## src/rtl/alu_pkg.sv

```systemverilog
// Shared types and constants for the ALU command issue stage.
package alu_pkg;

    localparam int DATA_W = 8;

    localparam logic [2:0] OP_ADD  = 3'd0;
    localparam logic [2:0] OP_SUB  = 3'd1;
    localparam logic [2:0] OP_RSUB = 3'd2;
    localparam logic [2:0] OP_OR   = 3'd3;
    localparam logic [2:0] OP_AND  = 3'd4;
    localparam logic [2:0] OP_XOR  = 3'd5;
    localparam logic [2:0] OP_XNOR = 3'd6;
    localparam logic [2:0] OP_NOP  = 3'd7;

    typedef struct packed {
        logic [DATA_W-1:0] a;
        logic [DATA_W-1:0] b;
        logic [2:0]        op;
        logic              use_acc;
    } alu_cmd_t;

    localparam int CMD_W = $bits(alu_cmd_t);

endpackage

```

## src/rtl/alu_cmd_fifo.sv

```systemverilog
// Synchronous command FIFO; extra pointer MSB separates full from empty.
module alu_cmd_fifo
    import alu_pkg::*;
#(
    parameter int DEPTH = 4
) (
    input  logic             clk,
    input  logic             rst_n,
    input  logic             push,
    input  logic             pop,
    input  logic [CMD_W-1:0] din,
    output logic [CMD_W-1:0] head,
    output logic             full,
    output logic             empty
);
    localparam int AW = $clog2(DEPTH);

    logic [CMD_W-1:0] mem [DEPTH];
    logic [AW:0]      wr_ptr;
    logic [AW:0]      rd_ptr;
    logic             do_push;
    logic             do_pop;

    assign full    = (wr_ptr[AW] != rd_ptr[AW]) && (wr_ptr[AW-1:0] == rd_ptr[AW-1:0]);
    assign empty   = (wr_ptr == rd_ptr);
    assign do_push = push && !full;
    assign do_pop  = pop && !empty;
    assign head    = mem[rd_ptr[AW-1:0]];

    always_ff @(posedge clk or negedge rst_n) begin
        if (!rst_n) begin
            wr_ptr <= '0;
            rd_ptr <= '0;
        end else begin
            if (do_push) wr_ptr <= wr_ptr + 1'b1;
            if (do_pop)  rd_ptr <= rd_ptr + 1'b1;
        end
    end

    // Storage is not reset; the empty flag masks stale contents.
    always_ff @(posedge clk) begin
        if (do_push) mem[wr_ptr[AW-1:0]] <= din;
    end

endmodule

```

## src/rtl/alu_issue_ctrl.sv

```systemverilog
// Issue stage ahead of the combinational ALU: command queue, operand drive,
// accumulator forwarding and a single registered result slot.
module alu_issue_ctrl
    import alu_pkg::*;
#(
    parameter int DEPTH = 4
) (
    input  logic              clk,
    input  logic              rst_n,
    input  logic              in_valid,
    output logic              in_ready,
    input  logic [DATA_W-1:0] in_a,
    input  logic [DATA_W-1:0] in_b,
    input  logic [2:0]        in_op,
    input  logic              in_use_acc,
    input  logic              acc_clr,
    output logic [DATA_W-1:0] alu_a,
    output logic [DATA_W-1:0] alu_b,
    output logic [2:0]        alu_oper,
    input  logic [DATA_W-1:0] alu_sum,
    output logic              out_valid,
    input  logic              out_ready,
    output logic [DATA_W-1:0] out_result,
    output logic [2:0]        out_op,
    output logic              out_zero,
    output logic [15:0]       issue_cnt
);
    alu_cmd_t          in_cmd;
    alu_cmd_t          head_cmd;
    logic [CMD_W-1:0]  head_bits;
    logic              full;
    logic              empty;
    logic              issue;
    logic [DATA_W-1:0] acc;

    assign in_cmd   = '{a: in_a, b: in_b, op: in_op, use_acc: in_use_acc};
    assign head_cmd = alu_cmd_t'(head_bits);
    assign in_ready = !full;
    assign issue    = !empty && (!out_valid || out_ready);
    assign out_zero = (out_result == '0);

    alu_cmd_fifo #(.DEPTH(DEPTH)) u_fifo (
        .clk   (clk),
        .rst_n (rst_n),
        .push  (in_valid && in_ready),
        .pop   (issue),
        .din   (in_cmd),
        .head  (head_bits),
        .full  (full),
        .empty (empty)
    );

    always_comb begin
        alu_a    = '0;
        alu_b    = '0;
        alu_oper = OP_NOP;
        if (!empty) begin
            alu_a    = head_cmd.use_acc ? acc : head_cmd.a;
            alu_b    = head_cmd.b;
            alu_oper = head_cmd.op;
        end
    end

    always_ff @(posedge clk or negedge rst_n) begin
        if (!rst_n) begin
            out_valid  <= 1'b0;
            out_result <= '0;
            out_op     <= '0;
            issue_cnt  <= '0;
        end else if (issue) begin
            out_valid  <= 1'b1;
            out_result <= alu_sum;
            out_op     <= head_cmd.op;
            issue_cnt  <= issue_cnt + 16'd1;
        end else if (out_ready) begin
            out_valid  <= 1'b0;
        end
    end

    // Clear wins over an issue update; the issuing command already saw the old value.
    always_ff @(posedge clk or negedge rst_n) begin
        if (!rst_n)       acc <= '0;
        else if (acc_clr) acc <= '0;
        else if (issue)   acc <= alu_sum;
    end

endmodule

```

## config.mk

```make
export PLATFORM = asap7
export DESIGN_NAME = alu_issue_ctrl
export DESIGN_NICKNAME = d
export VERILOG_FILES = /design/src/rtl/alu_pkg.sv /design/src/rtl/alu_cmd_fifo.sv /design/src/rtl/alu_issue_ctrl.sv
export SDC_FILE = /design/constraint.sdc
export NUM_CORES = 1
export LEC_CHECK = 0
export BUFFER_PORTS_ARGS = -buffer_cell BUFx2_ASAP7_75t_R
export CORE_MARGIN = 1
export CORE_UTILIZATION = 63
export CORNER = WC
export DETAILED_ROUTE_END_ITERATION = 16
export PLACE_DENSITY = 0.95
export SLEW_MARGIN = 25
export SYNTH_ARGS = -nofsm -noshare
export SYNTH_HDL_FRONTEND = slang
export SYNTH_HIERARCHICAL = 1
export SYNTH_MINIMUM_KEEP_SIZE = 0
export SYNTH_SLANG_ARGS = --single-unit
export TNS_END_PERCENT = 100
```

## constraint.sdc

```tcl
# times in ps, capacitances in fF
create_clock -name clk -period 1285 [get_ports clk]
set_input_delay 257 -clock clk [delete_from_list [all_inputs] [get_ports clk]]
set_output_delay 257 -clock clk [all_outputs]
set_load 2 [all_outputs]
```

# Yosys cells after proc, flatten, opt, wreduce, memory -nomap -nowiden
# Memory sizes are Yosys's and may differ from the RTL's.
# Cells that the tools add are included.
[totals] word_cells=36 out_inout_bits=49 mem_count=1 in_bits=33 register_bits=42 mem_bits_rw=80
[op_classes] n_eq_ne=3 n_reduce_logical=12 mux=10 n_addsub=3
[memory_table] name="u_fifo.mem" words=4 word_bits=20 read_ports=1 rd_ports_with_merged_regs=0 write_ports=1 line="alu_cmd_fifo.sv:18" source="logic [CMD_W-1:0] mem [DEPTH];"
[op_table] operator="8-bit 2-to-1 mux" n=5
[op_table] operator="16-bit by 1-bit adder with 16-bit output (second input constant)" n=1
[op_table] operator="8-bit zero test" n=1
[op_table] operator="3-bit by 1-bit adder with 3-bit output (second input constant)" n=2
[op_table] operator="1-bit logical AND" n=5
[op_table] operator="1-bit 2-to-1 mux" n=4
[op_table] operator="2-bit nonzero test" n=2
[op_table] operator="3-bit equality test" n=1
[op_table] operator="1-bit zero test" n=3
[op_table] operator="3-bit 2-to-1 mux" n=1
[op_table] operator="2-bit equality test" n=1
[op_table] operator="1-bit logical OR" n=1
[op_table] operator="1-bit inequality test" n=1

# Longest topological paths before layout
# Gate-level depths: netlist of the first run.
[depth] depth_word=7 mapped_depth=11 depth_no_buf=9

# Modules after synthesis
# The synthesis of the first run kept the hierarchy.
[by_module_without_submodules] mod="alu_cmd_fifo" seq_area_each_um2=25.602 cells_per_inst=479 instances=1 area_per_inst_um2=59.938
[by_module_without_submodules] mod="alu_issue_ctrl" seq_area_each_um2=13.647 cells_per_inst=192 instances=1 area_per_inst_um2=27.775

# Worst setup path after synthesis of the first run
# No wires, ideal clock.
[synth_path] path_type="flip-flop to output port" startpoint="register u_fifo.rd_ptr[1]" endpoint="output port alu_a[5]" path_buffers=3 required_ps=1028.0 t_arrival_ps=525.6 slack_ps=502.4 path_stages_with_launch=11 cell_sequence="DFFASRHQNx1 -> BUFx2 -> BUFx2 -> NAND2x1 -> OA211x2 -> AO21x1 -> INVx1 -> BUFx2 -> NOR2x1 -> AO21x1 -> AND2x2"
[synth_via] elab_chain_len=3 elab_cells_between_ends=4 classes_between="eq/ne: 1; mux: 2; memory: 1"
[synth_lines] element="from (decl)" line="alu_cmd_fifo.sv:20" source="logic [AW:0] rd_ptr;"
[synth_lines] element="from (signal assigned)" line="alu_cmd_fifo.sv:36" source="if (do_pop) rd_ptr <= rd_ptr + 1'b1;"
[synth_lines] element="memory read 4 x 20 bit"
[synth_lines] element="via head_bits[0]" line="alu_issue_ctrl.sv:30" source="logic [CMD_W-1:0] head_bits;"
[synth_lines] element="8-bit 2-to-1 mux" line="alu_issue_ctrl.sv:58" source="alu_a = head_cmd.use_acc ? acc : head_cmd.a;"
[synth_lines] element="8-bit 2-to-1 mux" line="alu_issue_ctrl.sv:57" source="if (!empty) begin"
[synth_lines] element="to (decl)" line="alu_issue_ctrl.sv:17" source="output logic [DATA_W-1:0] alu_a,"
# The timed path passes the listed nets, and every way through them passes these cells.

# Worst setup path in the final report of the first run
[layout_path] startpoint="register u_fifo.rd_ptr[1]" endpoint="output port alu_b[7]"
[layout_via] elab_chain_len=2 elab_cells_between_ends=3 classes_between="eq/ne: 1; mux: 1; memory: 1"
[layout_lines] element="3-bit equality test" line="alu_cmd_fifo.sv:25" source="assign empty = (wr_ptr == rd_ptr);"
[layout_lines] element="via empty" line="alu_issue_ctrl.sv:32" source="logic empty;"
[layout_lines] element="8-bit 2-to-1 mux" line="alu_issue_ctrl.sv:57"
[layout_lines] element="to (decl)" line="alu_issue_ctrl.sv:18" source="output logic [DATA_W-1:0] alu_b,"
# The timed path passes the listed nets, and every way through them passes these cells.

==> results.py, run 1 <==
metrics = {
    "outcome": {
        "status": "complete, no violations",
    },
    "synthesis": {
        "synth_common_cells": "INVx1 (96), DFFHQNx1 (80), AO21x1 (71)",
        "synth_area_leader_cell": "DFFHQNx1",
        "yosys_register_bits": 122,
        "avgSynthCellArea_sq_um": 0.131,
        "yosysTopAreaCellShare_pct": 26.6,
        "netlist_area_sq_um": 87.7,
        "synth_warnings": 33,
        "seq_area_frac_synth_pct": 44.7,
        "synth-main-ff-cell": "DFFHQNx1",
        "yosysUniqueCellTypes": 34,
        "netlist_instances": 671,
        "yosys.cell_count.top_type": "INVx1",
        "synth_area_leaders": "DFFHQNx1 (27%), DFFASRHQNx1 (18%), AO21x1 (7.1%)",
        "async_flop_share_pct": 34.4,
    },
    "cts": {
        "cts.clk_slew.worst_paths_ps": 21,
        "hold_buffers": 0,
        "cts_setup_buffers": 0,
        "numCtsBuffers": 17,
        "cts_tree": "built",
        "cts_root_buffer": "BUFx4",
        "cts-htree-levels": 4,
        "clock_path_buffers": 2,
        "post_cts_resized": 0,
        "cts_sinks": 122,
        "clock_latency_ps": 122,
    },
    "grt": {
        "grt_pass1_vias": 5674,
        "grt_pass1_wl_microns": 2690,
        "grt_max_degree": 52,
        "grt_overflow": 0,
        "gr-usage-all-layers_pct": 10.8,
    },
    "layout": {
        "fin_util_pct": 73.6,
        "fillers": 613,
        "area_growth_pct": 14.6,
        "final_nets": 812,
        "antennaDiodeCount": 0,
        "drive_gt1_share_pct": 33.9,
    },
    "setup_path": {
        "rr_worst_depth": 11,
        "crit_type": "flip-flop to output port",
        "endpoint_kind": "output port",
        "cp.required_ps": 1028,
        "crit_arrival_ps": 708,
        "start_kind": "flip-flop",
        "path_max_fanout": 34,
    },
    "timing": {
        "fin_ws_ps": 320,
        "hold_violations": 0,
        "maxClockFrequency_ghz": 1.04,
        "rsz0062_at_grt": "no",
        "fin_tns_setup_ps": 0,
        "skew_ps": 7.04,
        "finalCritPeriodShare_pct": 75.1,
        "relSlewSlack_pct": 25.7,
        "finalSetupViolCount": 0,
        "drv_slew": 0,
        "tightestPinTransition_ps": 238,
        "period_needed_ps": 965,
    },
    "detailed_routing": {
        "antenna_left": 0,
        "drtIter0Drc": 107,
        "vias": 6026,
        "drc": 0,
        "routed_via_density": 6.87,
        "wl_microns": 1670,
        "drtPass1Iterations": 4,
        "wl_per_cell_microns": 1.91,
    },
    "hold_path": {
        "worstHoldPathCells": 1,
        "hold_path.class": "flip-flop to flip-flop",
    },
    "power": {
        "p_leak_nw": 1060,
        "ir_drop_uv": 1970,
        "p_per_area_nw_per_um2": 5950,
    },
    "floorplanning": {
        "io_pins": 82,
        "die-area_sq_um": 190,
        "coreArea_sq_um": 137,
        "die_h_microns": 13.8,
        "rows": 43,
        "start_util_pct": 64.2,
        "die_width_microns": 13.8,
    },
    "place": {
        "hpwl_microns": 1150,
        "routabilityCongestion": 0.545,
        "pre_cts_slack_ps": 454,
        "portBuffers": 81,
    },
    "run": {
        "max_cap_viol_count": 0,
    },
}
layout make-up:
class                           count  area, sq um  area share [%]
Inverter                           96         4.20            4.18
Clock buffer                       27         5.03            5.00
Tie cell                           42         1.84            1.83
Sequential cell                   122         39.2            39.0
Multi-Input combinational cell    408         40.2            40.0
Tap cell                           86         2.51            2.49
Timing Repair Buffer               92         7.20            7.16
Clock inverter                      4        0.292           0.290
flip-flops by register name, indices dropped and copies added, names as in the netlist:
signal         cells
acc                8
issue_cnt         16
out_op             3
out_result         8
out_valid          1
u_fifo/mem        80
u_fifo/rd_ptr      3
u_fifo/wr_ptr      3
metal layers:
layer | vias to the layer above | routed length, microns | track usage (%)
M3 | 430 | 843 | 21.8
M6 | 0 | 0 | 0
M1 | 2326 | - | -
M4 | 49 | 195 | 3.25
M2 | 3221 | 584 | 24.4
M7 | - | 0 | 0
M5 | 0 | 49 | 3.59
report_power, final:
group	leakage [nW]	internal, W	switching, W
logic	616	0.000158	0.000150
registers	341	0.000161	0.0000313
clock network	106	0.0000632	0.0000337
total	1060	0.000383	0.000215
worst max-delay path, cell delays in order, from the launching register on:
cell and delay, ps:
DFFASRHQNx1 89, BUFx2 119, XOR2x2 70, OR2x4 56
NOR2x1 51, INVx1 97, AND2x2 65, BUFx2 35
per-stage QoR:
stage,instances,area (sq um),power (W),hold WS [ps]
3_3_place_gp,842,94.4,0.000489,79.1
6_report,877,101,0.000598,81.2
4_1_cts,875,100,0.000596,81.5
2_1_floorplan,711,89.5,0.000450,75.9
3_5_place_dp,844,94.8,0.000498,80.8
5_1_grt,877,101,0.000618,83.6
worst paths after layout:
path,slack [ps],to,from
max in group asynchronous,1061,issue_cnt[13],rst_n
setup reg to reg,536,u_fifo/mem[0][12],u_fifo/rd_ptr[1]
hold reg to reg,81,u_fifo/mem[2][18],u_fifo/mem[2][18]
setup / recovery,320,alu_b[7],u_fifo/rd_ptr[1]
min in group asynchronous,167,out_result[6],rst_n
hold / removal,81,u_fifo/mem[2][18],u_fifo/mem[2][18]
cells in the final DEF (no fill, tap or decap), types with 10 or more instances in the layout:
master,synthesis,layout
OA21x2,22,22
INVx1,96,96
XNOR2x2,14,14
AND3x1,41,41
OR3x1,11,11
DFFASRHQNx1,42,42
AND2x2,21,21
DFFHQNx1,80,80
AOI21x1,10,10
NAND2x1,49,49
AO21x1,71,71
OAI21x1,10,10
TIEHIx1,2,42
AO21x2,39,39
BUFx2,26,88
NOR2x1,58,58
BUFx10,0,23
OA211x2,24,24
OR2x2,15,15
cell families (layout without fill, tap and decap cells):
logic type                Yosys count  count (layout)  share of synthesized area, %
buffers and inverters             139             219                          9.31
AOI/OAI and AO/OA                 178             178                          20.4
other                               2              42                        0.0997
and+or+nand+nor                   208             208                          21.3
DFF                               122             122                          44.7
xor gates and xnor gates           22              22                          4.12
(Power assumes the default switching activity.)
==> run 2, diff against run 1 <==
--- a/config.mk
+++ b/config.mk
@@ -5,12 +5,13 @@
 export SDC_FILE = /design/constraint.sdc
 export NUM_CORES = 1
 export LEC_CHECK = 0
+export ABC_AREA = 1
 export BUFFER_PORTS_ARGS = -buffer_cell BUFx2_ASAP7_75t_R
 export CORE_MARGIN = 1
-export CORE_UTILIZATION = 63
+export CORE_UTILIZATION = 55
 export CORNER = WC
 export DETAILED_ROUTE_END_ITERATION = 16
-export PLACE_DENSITY = 0.95
+export PLACE_DENSITY = 0.88
 export SLEW_MARGIN = 25
 export SYNTH_ARGS = -nofsm -noshare
 export SYNTH_HDL_FRONTEND = slang
==> constraint.sdc (replaced) <==
# times in ps, capacitances in fF
create_clock -name clk -period 780 [get_ports clk]
set_input_delay 156 -clock clk [delete_from_list [all_inputs] [get_ports clk]]
set_output_delay 156 -clock clk [all_outputs]
set_load 2 [all_outputs]
==> run 2 against run 1 <==
Compared with the run above:
- non-clock buffer count rose by 12
- routed wire length rose by 26%
- hold slack got worse by 38 ps
- first-iteration DRC count decreased by 3.7%
- utilization down 11 points
==> results.py, run 2 <==
metrics = {
    "layout": {
        "fin_util_pct": 62.5,
        "antennaDiodeCount": 0,
        "final_area_sq_um": 130,
        "mostFrequentLayoutCell": "INVx1",
        "final_cells": 1033,
        "largest_reg_flops": 80,
        "final_nets": 947,
        "final_cell_mix": "INVx1 (131), BUFx2 (92), OAI21x1 (90)",
        "multiInputGateArea_sq_um": 63.3,
        "area_growth_pct": 11.4,
        "drive_gt1_share_pct": 30.7,
        "fillers": 868,
        "regArea_sq_um": 39.2,
    },
    "setup_path": {
        "crit_slowest_cell": "DFFASRHQNx1",
        "crit_type": "flip-flop to output port",
        "start_kind": "flip-flop",
        "crit_arrival_ps": 589,
        "path_max_fanout": 43,
        "cp.required_ps": 624,
        "cp_slowest_stage_delay_ps": 94,
        "path_cells": "BUFx6f -> XNOR2x1 -> NAND2x1 -> NOR2x1 -> INVx2 -> OA211x2 -> BUFx2",
        "endpoint_kind": "output port",
    },
    "detailed_routing": {
        "antenna_left": 0,
        "vias": 7185,
        "drc": 0,
        "drtPass1Iterations": 3,
        "drtIter0Drc": 103,
        "wl_microns": 2110,
        "routed_via_density": 6.96,
        "wl_per_cell_microns": 2.04,
    },
    "floorplanning": {
        "coreArea_sq_um": 208,
        "io_pins": 82,
        "start_util_pct": 56.1,
        "die_width_microns": 16.6,
        "die-area_sq_um": 274,
        "die_h_microns": 16.6,
        "rows": 53,
    },
    "place": {
        "dp_cells": 995,
        "routabilityCongestion": 0.541,
        "portBuffers": 81,
        "hpwl_microns": 1430,
        "dpl_cell_area_sq_um": 121,
    },
    "synthesis": {
        "yosysUniqueCellTypes": 33,
        "yosys_register_bits": 122,
        "synth-main-ff-cell": "DFFHQNx1",
        "avgSynthCellArea_sq_um": 0.140,
        "synth_area_leader_cell": "DFFHQNx1",
        "async_flop_share_pct": 34.4,
        "netlist_area_sq_um": 117,
        "yosys.cell_count.top_type": "INVx1",
        "synth_warnings": 33,
        "netlist_instances": 835,
        "synth_common_cells": "INVx1 (135), OAI21x1 (90), DFFHQNx1 (80)",
        "yosysTopAreaCellShare_pct": 20.0,
        "synth_area_leaders": "DFFHQNx1 (20%), DFFASRHQNx1 (14%), NAND3x2 (10%)",
        "seq_area_frac_synth_pct": 33.7,
    },
    "cts": {
        "clock_path_buffers": 2,
        "cts_tree": "built",
        "cts-htree-levels": 4,
        "cts_root_buffer": "BUFx4",
        "numCtsBuffers": 17,
        "cts.clk_slew.worst_paths_ps": 23,
        "clock_latency_ps": 123,
        "cts_sinks": 122,
    },
    "power": {
        "ir_drop_uv": 4390,
        "p_leak_nw": 1290,
        "p_per_area_nw_per_um2": 8960,
        "power_w": 0.00116,
    },
    "grt": {
        "gr-usage-all-layers_pct": 9.49,
        "grt_pass1_vias": 6613,
        "grt_max_degree": 53,
        "grt_overflow": 0,
        "grt_pass1_wl_microns": 3370,
    },
    "timing": {
        "finalSetupViolCount": 0,
        "period_needed_ps": 745,
        "skew_ps": 7.31,
        "hold_violations": 0,
        "fin_tns_setup_ps": 0,
        "rsz0062_at_grt": "no",
        "drv_slew": 0,
        "maxClockFrequency_ghz": 1.34,
        "finalCritPeriodShare_pct": 95.5,
        "tightestPinTransition_ps": 237,
        "relSlewSlack_pct": 25.9,
    },
    "run": {
        "max_cap_viol_count": 0,
    },
    "outcome": {
        "status": "complete, no violations",
    },
    "hold_path": {
        "hold_path.class": "input port to async pin",
    },
}
[run 2: cell count changes after synthesis, moves of 15 or more]
| cell | before | now |
|---|---|---|
| AND3x1 | 41 | 9 |
| AO21x2 | 39 | 0 |
| AO22x1 | 0 | 20 |
| BUFx2 | 26 | 56 |
| INVx1 | 96 | 135 |
| NAND2x2 | 2 | 51 |
| NAND3x1 | 0 | 45 |
| NAND3x2 | 0 | 40 |
| OA211x2 | 24 | 8 |
| OA21x2 | 22 | 1 |
| OAI21x1 | 10 | 90 |
| OR2x2 | 15 | 0 |
[run 2: what timing repair did]
item,CTS,global route
cloned,0,0
endpoints found under the setup margin,8,11
setup buffers,0,2
pin swaps,0,0
hold buffers,0,0
endpoints found under the hold margin,0,0
gates resized for setup,1,1
[run 2: metrics by stage]
stage	setup slack (ps)	hold WS, ps
6_report	35.1	43.6
4_1_cts	9.81	42.6
3_3_place_gp	127	90.3
3_5_place_dp	118	91.4
5_1_grt	9.69	40.4
2_1_floorplan	145	88.0
[run 2: area by class of cell]
type / count / area share, %
Inverter: 139 / 4.77
Multi-Input combinational cell: 488 / 48.7
Tap cell: 106 / 2.38
Timing Repair Buffer: 104 / 7.05
Tie cell: 42 / 1.41
Sequential cell: 122 / 30.2
Clock buffer: 26 / 4.95
Clock inverter: 6 / 0.449
[run 2: worst paths after layout]
path                            cells past startpoint        startpoint                to  slack (ps)
worst max-delay path                                7  u_fifo/rd_ptr[0]          alu_a[3]          35
worst min-delay path                                1             rst_n     out_result[2]          44
worst max register to register                     10  u_fifo/rd_ptr[0]      issue_cnt[5]         140
worst min register to register                      3  u_fifo/mem[0][8]  u_fifo/mem[0][8]          91
max in group asynchronous                           2             rst_n      issue_cnt[7]         568
min in group clk                                    2         out_ready         out_valid          54
[run 2: power breakdown]
part	switching [W]	internal [W]
Sequential	0.0000329	0.000255
Combinational	0.000409	0.000256
Clock	0.0000652	0.000143
[run 2: cells by family (layout without fill, tap and decap cells)]
kind of cell | count (synthesis) | count (layout) | share of synthesized area (%)
AOI/OAI and AO/OA | 184 | 184 | 17.2
xor gates and xnor gates | 20 | 20 | 2.83
buffers and inverters | 223 | 275 | 12.0
and+or+nand+nor | 284 | 284 | 34.2
DFF | 122 | 122 | 33.7
other | 2 | 42 | 0.0750
[run 2: worst max-delay path: cells and delay by family, from the launching register on]
family | cells | cell delay (ps)
simple gates | 2 | 68
buf+inv | 3 | 165
compound gates | 1 | 85
xor+xnor | 1 | 50
flops | 1 | 94
[run 2: layer usage]
| metal | wire [microns] | share of wire [%] | vias up | GRT usage [%] |
|---|---|---|---|---|
| M2 | 774 | 37 | 3962 | 22.5 |
| M6 | 0 | 0 | 0 | 0 |
| M5 | 46 | 2.2 | 0 | 2.37 |
| M7 | 0 | 0 | - | 0 |
| M1 | - | - | 2686 | - |
| M3 | 1050 | 50 | 480 | 18.9 |
| M4 | 230 | 11 | 57 | 2.62 |
==> run 3, diff against run 2 <==
--- a/config.mk
+++ b/config.mk
@@ -6,11 +6,11 @@
 export NUM_CORES = 1
 export LEC_CHECK = 0
 export ABC_AREA = 1
-export BUFFER_PORTS_ARGS = -buffer_cell BUFx2_ASAP7_75t_R
 export CORE_MARGIN = 1
-export CORE_UTILIZATION = 55
+export CORE_UTILIZATION = 58
 export CORNER = WC
 export DETAILED_ROUTE_END_ITERATION = 16
+export DONT_BUFFER_PORTS = 1
 export PLACE_DENSITY = 0.88
 export SLEW_MARGIN = 25
 export SYNTH_ARGS = -nofsm -noshare
==> run 3 against run 2 <==
Compared with the run above:
- non-clock buffer count decreased by 87
- register-to-register slack got worse by 3 ps
- total power decreased by 11%
- hold slack got worse by 26 ps
- design area decreased by 7.0%
- highest routed layer unchanged
==> results.py, run 3 (synthesized netlist as in run 2, its figures left out) <==
metrics = {
    "setup_path": {
        "path_max_fanout": 29,
        "critical-path-top-delay-family": "buffers and inverters",
        "cp.required_ps": 624,
        "cp_slowest_stage_delay_ps": 106,
        "start_kind": "flip-flop",
        "crit_type": "flip-flop to output port",
        "rr_worst_depth": 10,
        "path_cells": "BUFx4 -> NOR2x1 -> BUFx2 -> AO22x1 -> AO21x1 -> OA211x2",
        "rrSetupSlack_ps": 136,
        "cp_num_buf_inv": 2,
        "crit_arrival_ps": 592,
        "endpoint_kind": "output port",
        "rr_endpoint": "u_fifo/mem[3][7]",
        "reg2reg_from": "u_fifo/rd_ptr[1]",
        "crit_slowest_cell": "DFFASRHQNx1",
    },
    "grt": {
        "grt_pass1_vias": 6046,
        "grt_max_degree": 81,
        "grt_pass1_wl_microns": 3110,
        "gr-usage-all-layers_pct": 9.33,
        "grt_overflow": 0,
    },
    "detailed_routing": {
        "drtPass1Iterations": 3,
        "routed_via_density": 6.87,
        "wl_m3_microns": 991,
        "wl_microns": 1940,
        "antenna_left": 0,
        "m4_length_microns": 248,
        "vias": 6467,
        "drc": 0,
        "drtIter0Drc": 85,
        "wl_per_cell_microns": 2.05,
        "drt-m2-wl_microns": 649,
    },
    "cts": {
        "clock_latency_ps": 126,
        "cts.clk_slew.worst_paths_ps": 21,
        "clock_path_buffers": 2,
        "cts_root_buffer": "BUFx4",
        "numCtsBuffers": 17,
        "cts_sinks": 122,
        "cts-htree-levels": 4,
        "cts_tree": "built",
    },
    "layout": {
        "antennaDiodeCount": 0,
        "final_area_sq_um": 121,
        "mostFrequentLayoutCell": "INVx1",
        "fillers": 859,
        "multiInputGateArea_sq_um": 63.3,
        "largest_reg_flops": 80,
        "final_nets": 860,
        "area_growth_pct": 3.55,
        "regArea_sq_um": 39.2,
        "final_cell_mix": "INVx1 (132), OAI21x1 (90), DFFHQNx1 (80)",
        "drive_gt1_share_pct": 23.3,
    },
    "power": {
        "ir_drop_uv": 5520,
        "power_w": 0.00104,
        "p_leak_nw": 1120,
        "p_per_area_nw_per_um2": 8600,
    },
    "place": {
        "dpl_cell_area_sq_um": 115,
        "portBuffers": 0,
        "hpwl_microns": 1310,
        "routabilityCongestion": 0.562,
    },
    "hold_path": {
        "hold_end": "out_valid",
        "hold_path.class": "input port to flip-flop",
        "worstHoldPathCells": 1,
        "min_from": "out_ready",
    },
    "floorplanning": {
        "start_util_pct": 58.7,
        "io_pins": 82,
        "die_width_microns": 16.2,
        "coreArea_sq_um": 199,
        "rows": 52,
        "die_h_microns": 16.2,
        "die-area_sq_um": 262,
    },
    "timing": {
        "finalCritPeriodShare_pct": 95.9,
        "tightestPinTransition_ps": 231,
        "drv_slew": 0,
        "hold_violations": 0,
        "rsz0062_at_grt": "no",
        "skew_ps": 10.4,
        "finalSetupViolCount": 0,
        "fin_tns_setup_ps": 0,
        "relSlewSlack_pct": 27.7,
        "maxClockFrequency_ghz": 1.34,
        "period_needed_ps": 748,
    },
    "run": {
        "max_cap_viol_count": 0,
    },
    "outcome": {
        "status": "complete, no violations",
    },
}
-- run 3: cell count changes in the layout (fill, tap and decap cells not counted) --
cell	change
BUFx2	-82
INVx3	-1
BUFx4f	+2
INVx5	-5
BUFx10	+3
BUFx4	+2
INVx1	+1
BUFx3	-1
BUFx24	-8
-- run 3: report_power, final --
| group | switching, W | internal [W] |
|---|---|---|
| Combinational | 0.000384 | 0.000211 |
| Clock | 0.0000544 | 0.0000979 |
| Sequential | 0.0000344 | 0.000255 |
| Total | 0.000473 | 0.000564 |
-- run 3: final cells by class --
cell class	instances	share of cell area, %
clock inverters	1	0.0362
well taps	104	2.51
clock buffers	29	4.06
inverters	139	5.13
tie cells	42	1.52
repair buffers	17	1.80
multi-input cells	488	52.4
flip-flops and latches	122	32.5
-- run 3: stage by stage --
step / cells / hold WS (ps) / util, % / setup WS [ps]
after floorplan: 875 / 88.0 / - / 145
after global placement: 909 / 89.6 / 57.9 / 154
after detailed placement: 909 / 90.5 / 57.9 / 149
after CTS: 940 / 16.8 / 60.4 / 12.8
after global routing: 942 / 11.7 / 60.8 / 7.72
final: 942 / 17.2 / 60.8 / 31.8
-- run 3: timing repair --
action                                  in CTS  in global routing
hold endpoints to repair                    42                  0
hold buffers                                 1                  0
endpoints found under the setup margin       0                  8
setup buffers                                0                  0
-- run 3: how the worst max path moves through the flow --
stage	start	end	slack (ps)	cells after the start
2_1_floorplan	u_fifo/rd_ptr[0]	alu_a[5]	145	11
3_3_place_gp	u_fifo/rd_ptr[0]	alu_a[6]	154	5
3_5_place_dp	u_fifo/rd_ptr[0]	alu_a[6]	149	5
4_1_cts	u_fifo/rd_ptr[0]	alu_a[0]	13	6
5_1_grt	u_fifo/rd_ptr[0]	alu_a[7]	8	6
6_report	u_fifo/rd_ptr[0]	alu_a[7]	32	6
-- run 3: metal layers --
| layer | vias up | part of all wire, % | GRT usage, % |
|---|---|---|---|
| M1 | 2509 | - | - |
| M2 | 3515 | 34 | 20.2 |
| M3 | 382 | 51 | 19.3 |
| M4 | 61 | 13 | 3.85 |
| M5 | 0 | 2.4 | 2.19 |
| M6 | 0 | 0 | 0 |
| M7 | - | 0 | 0 |
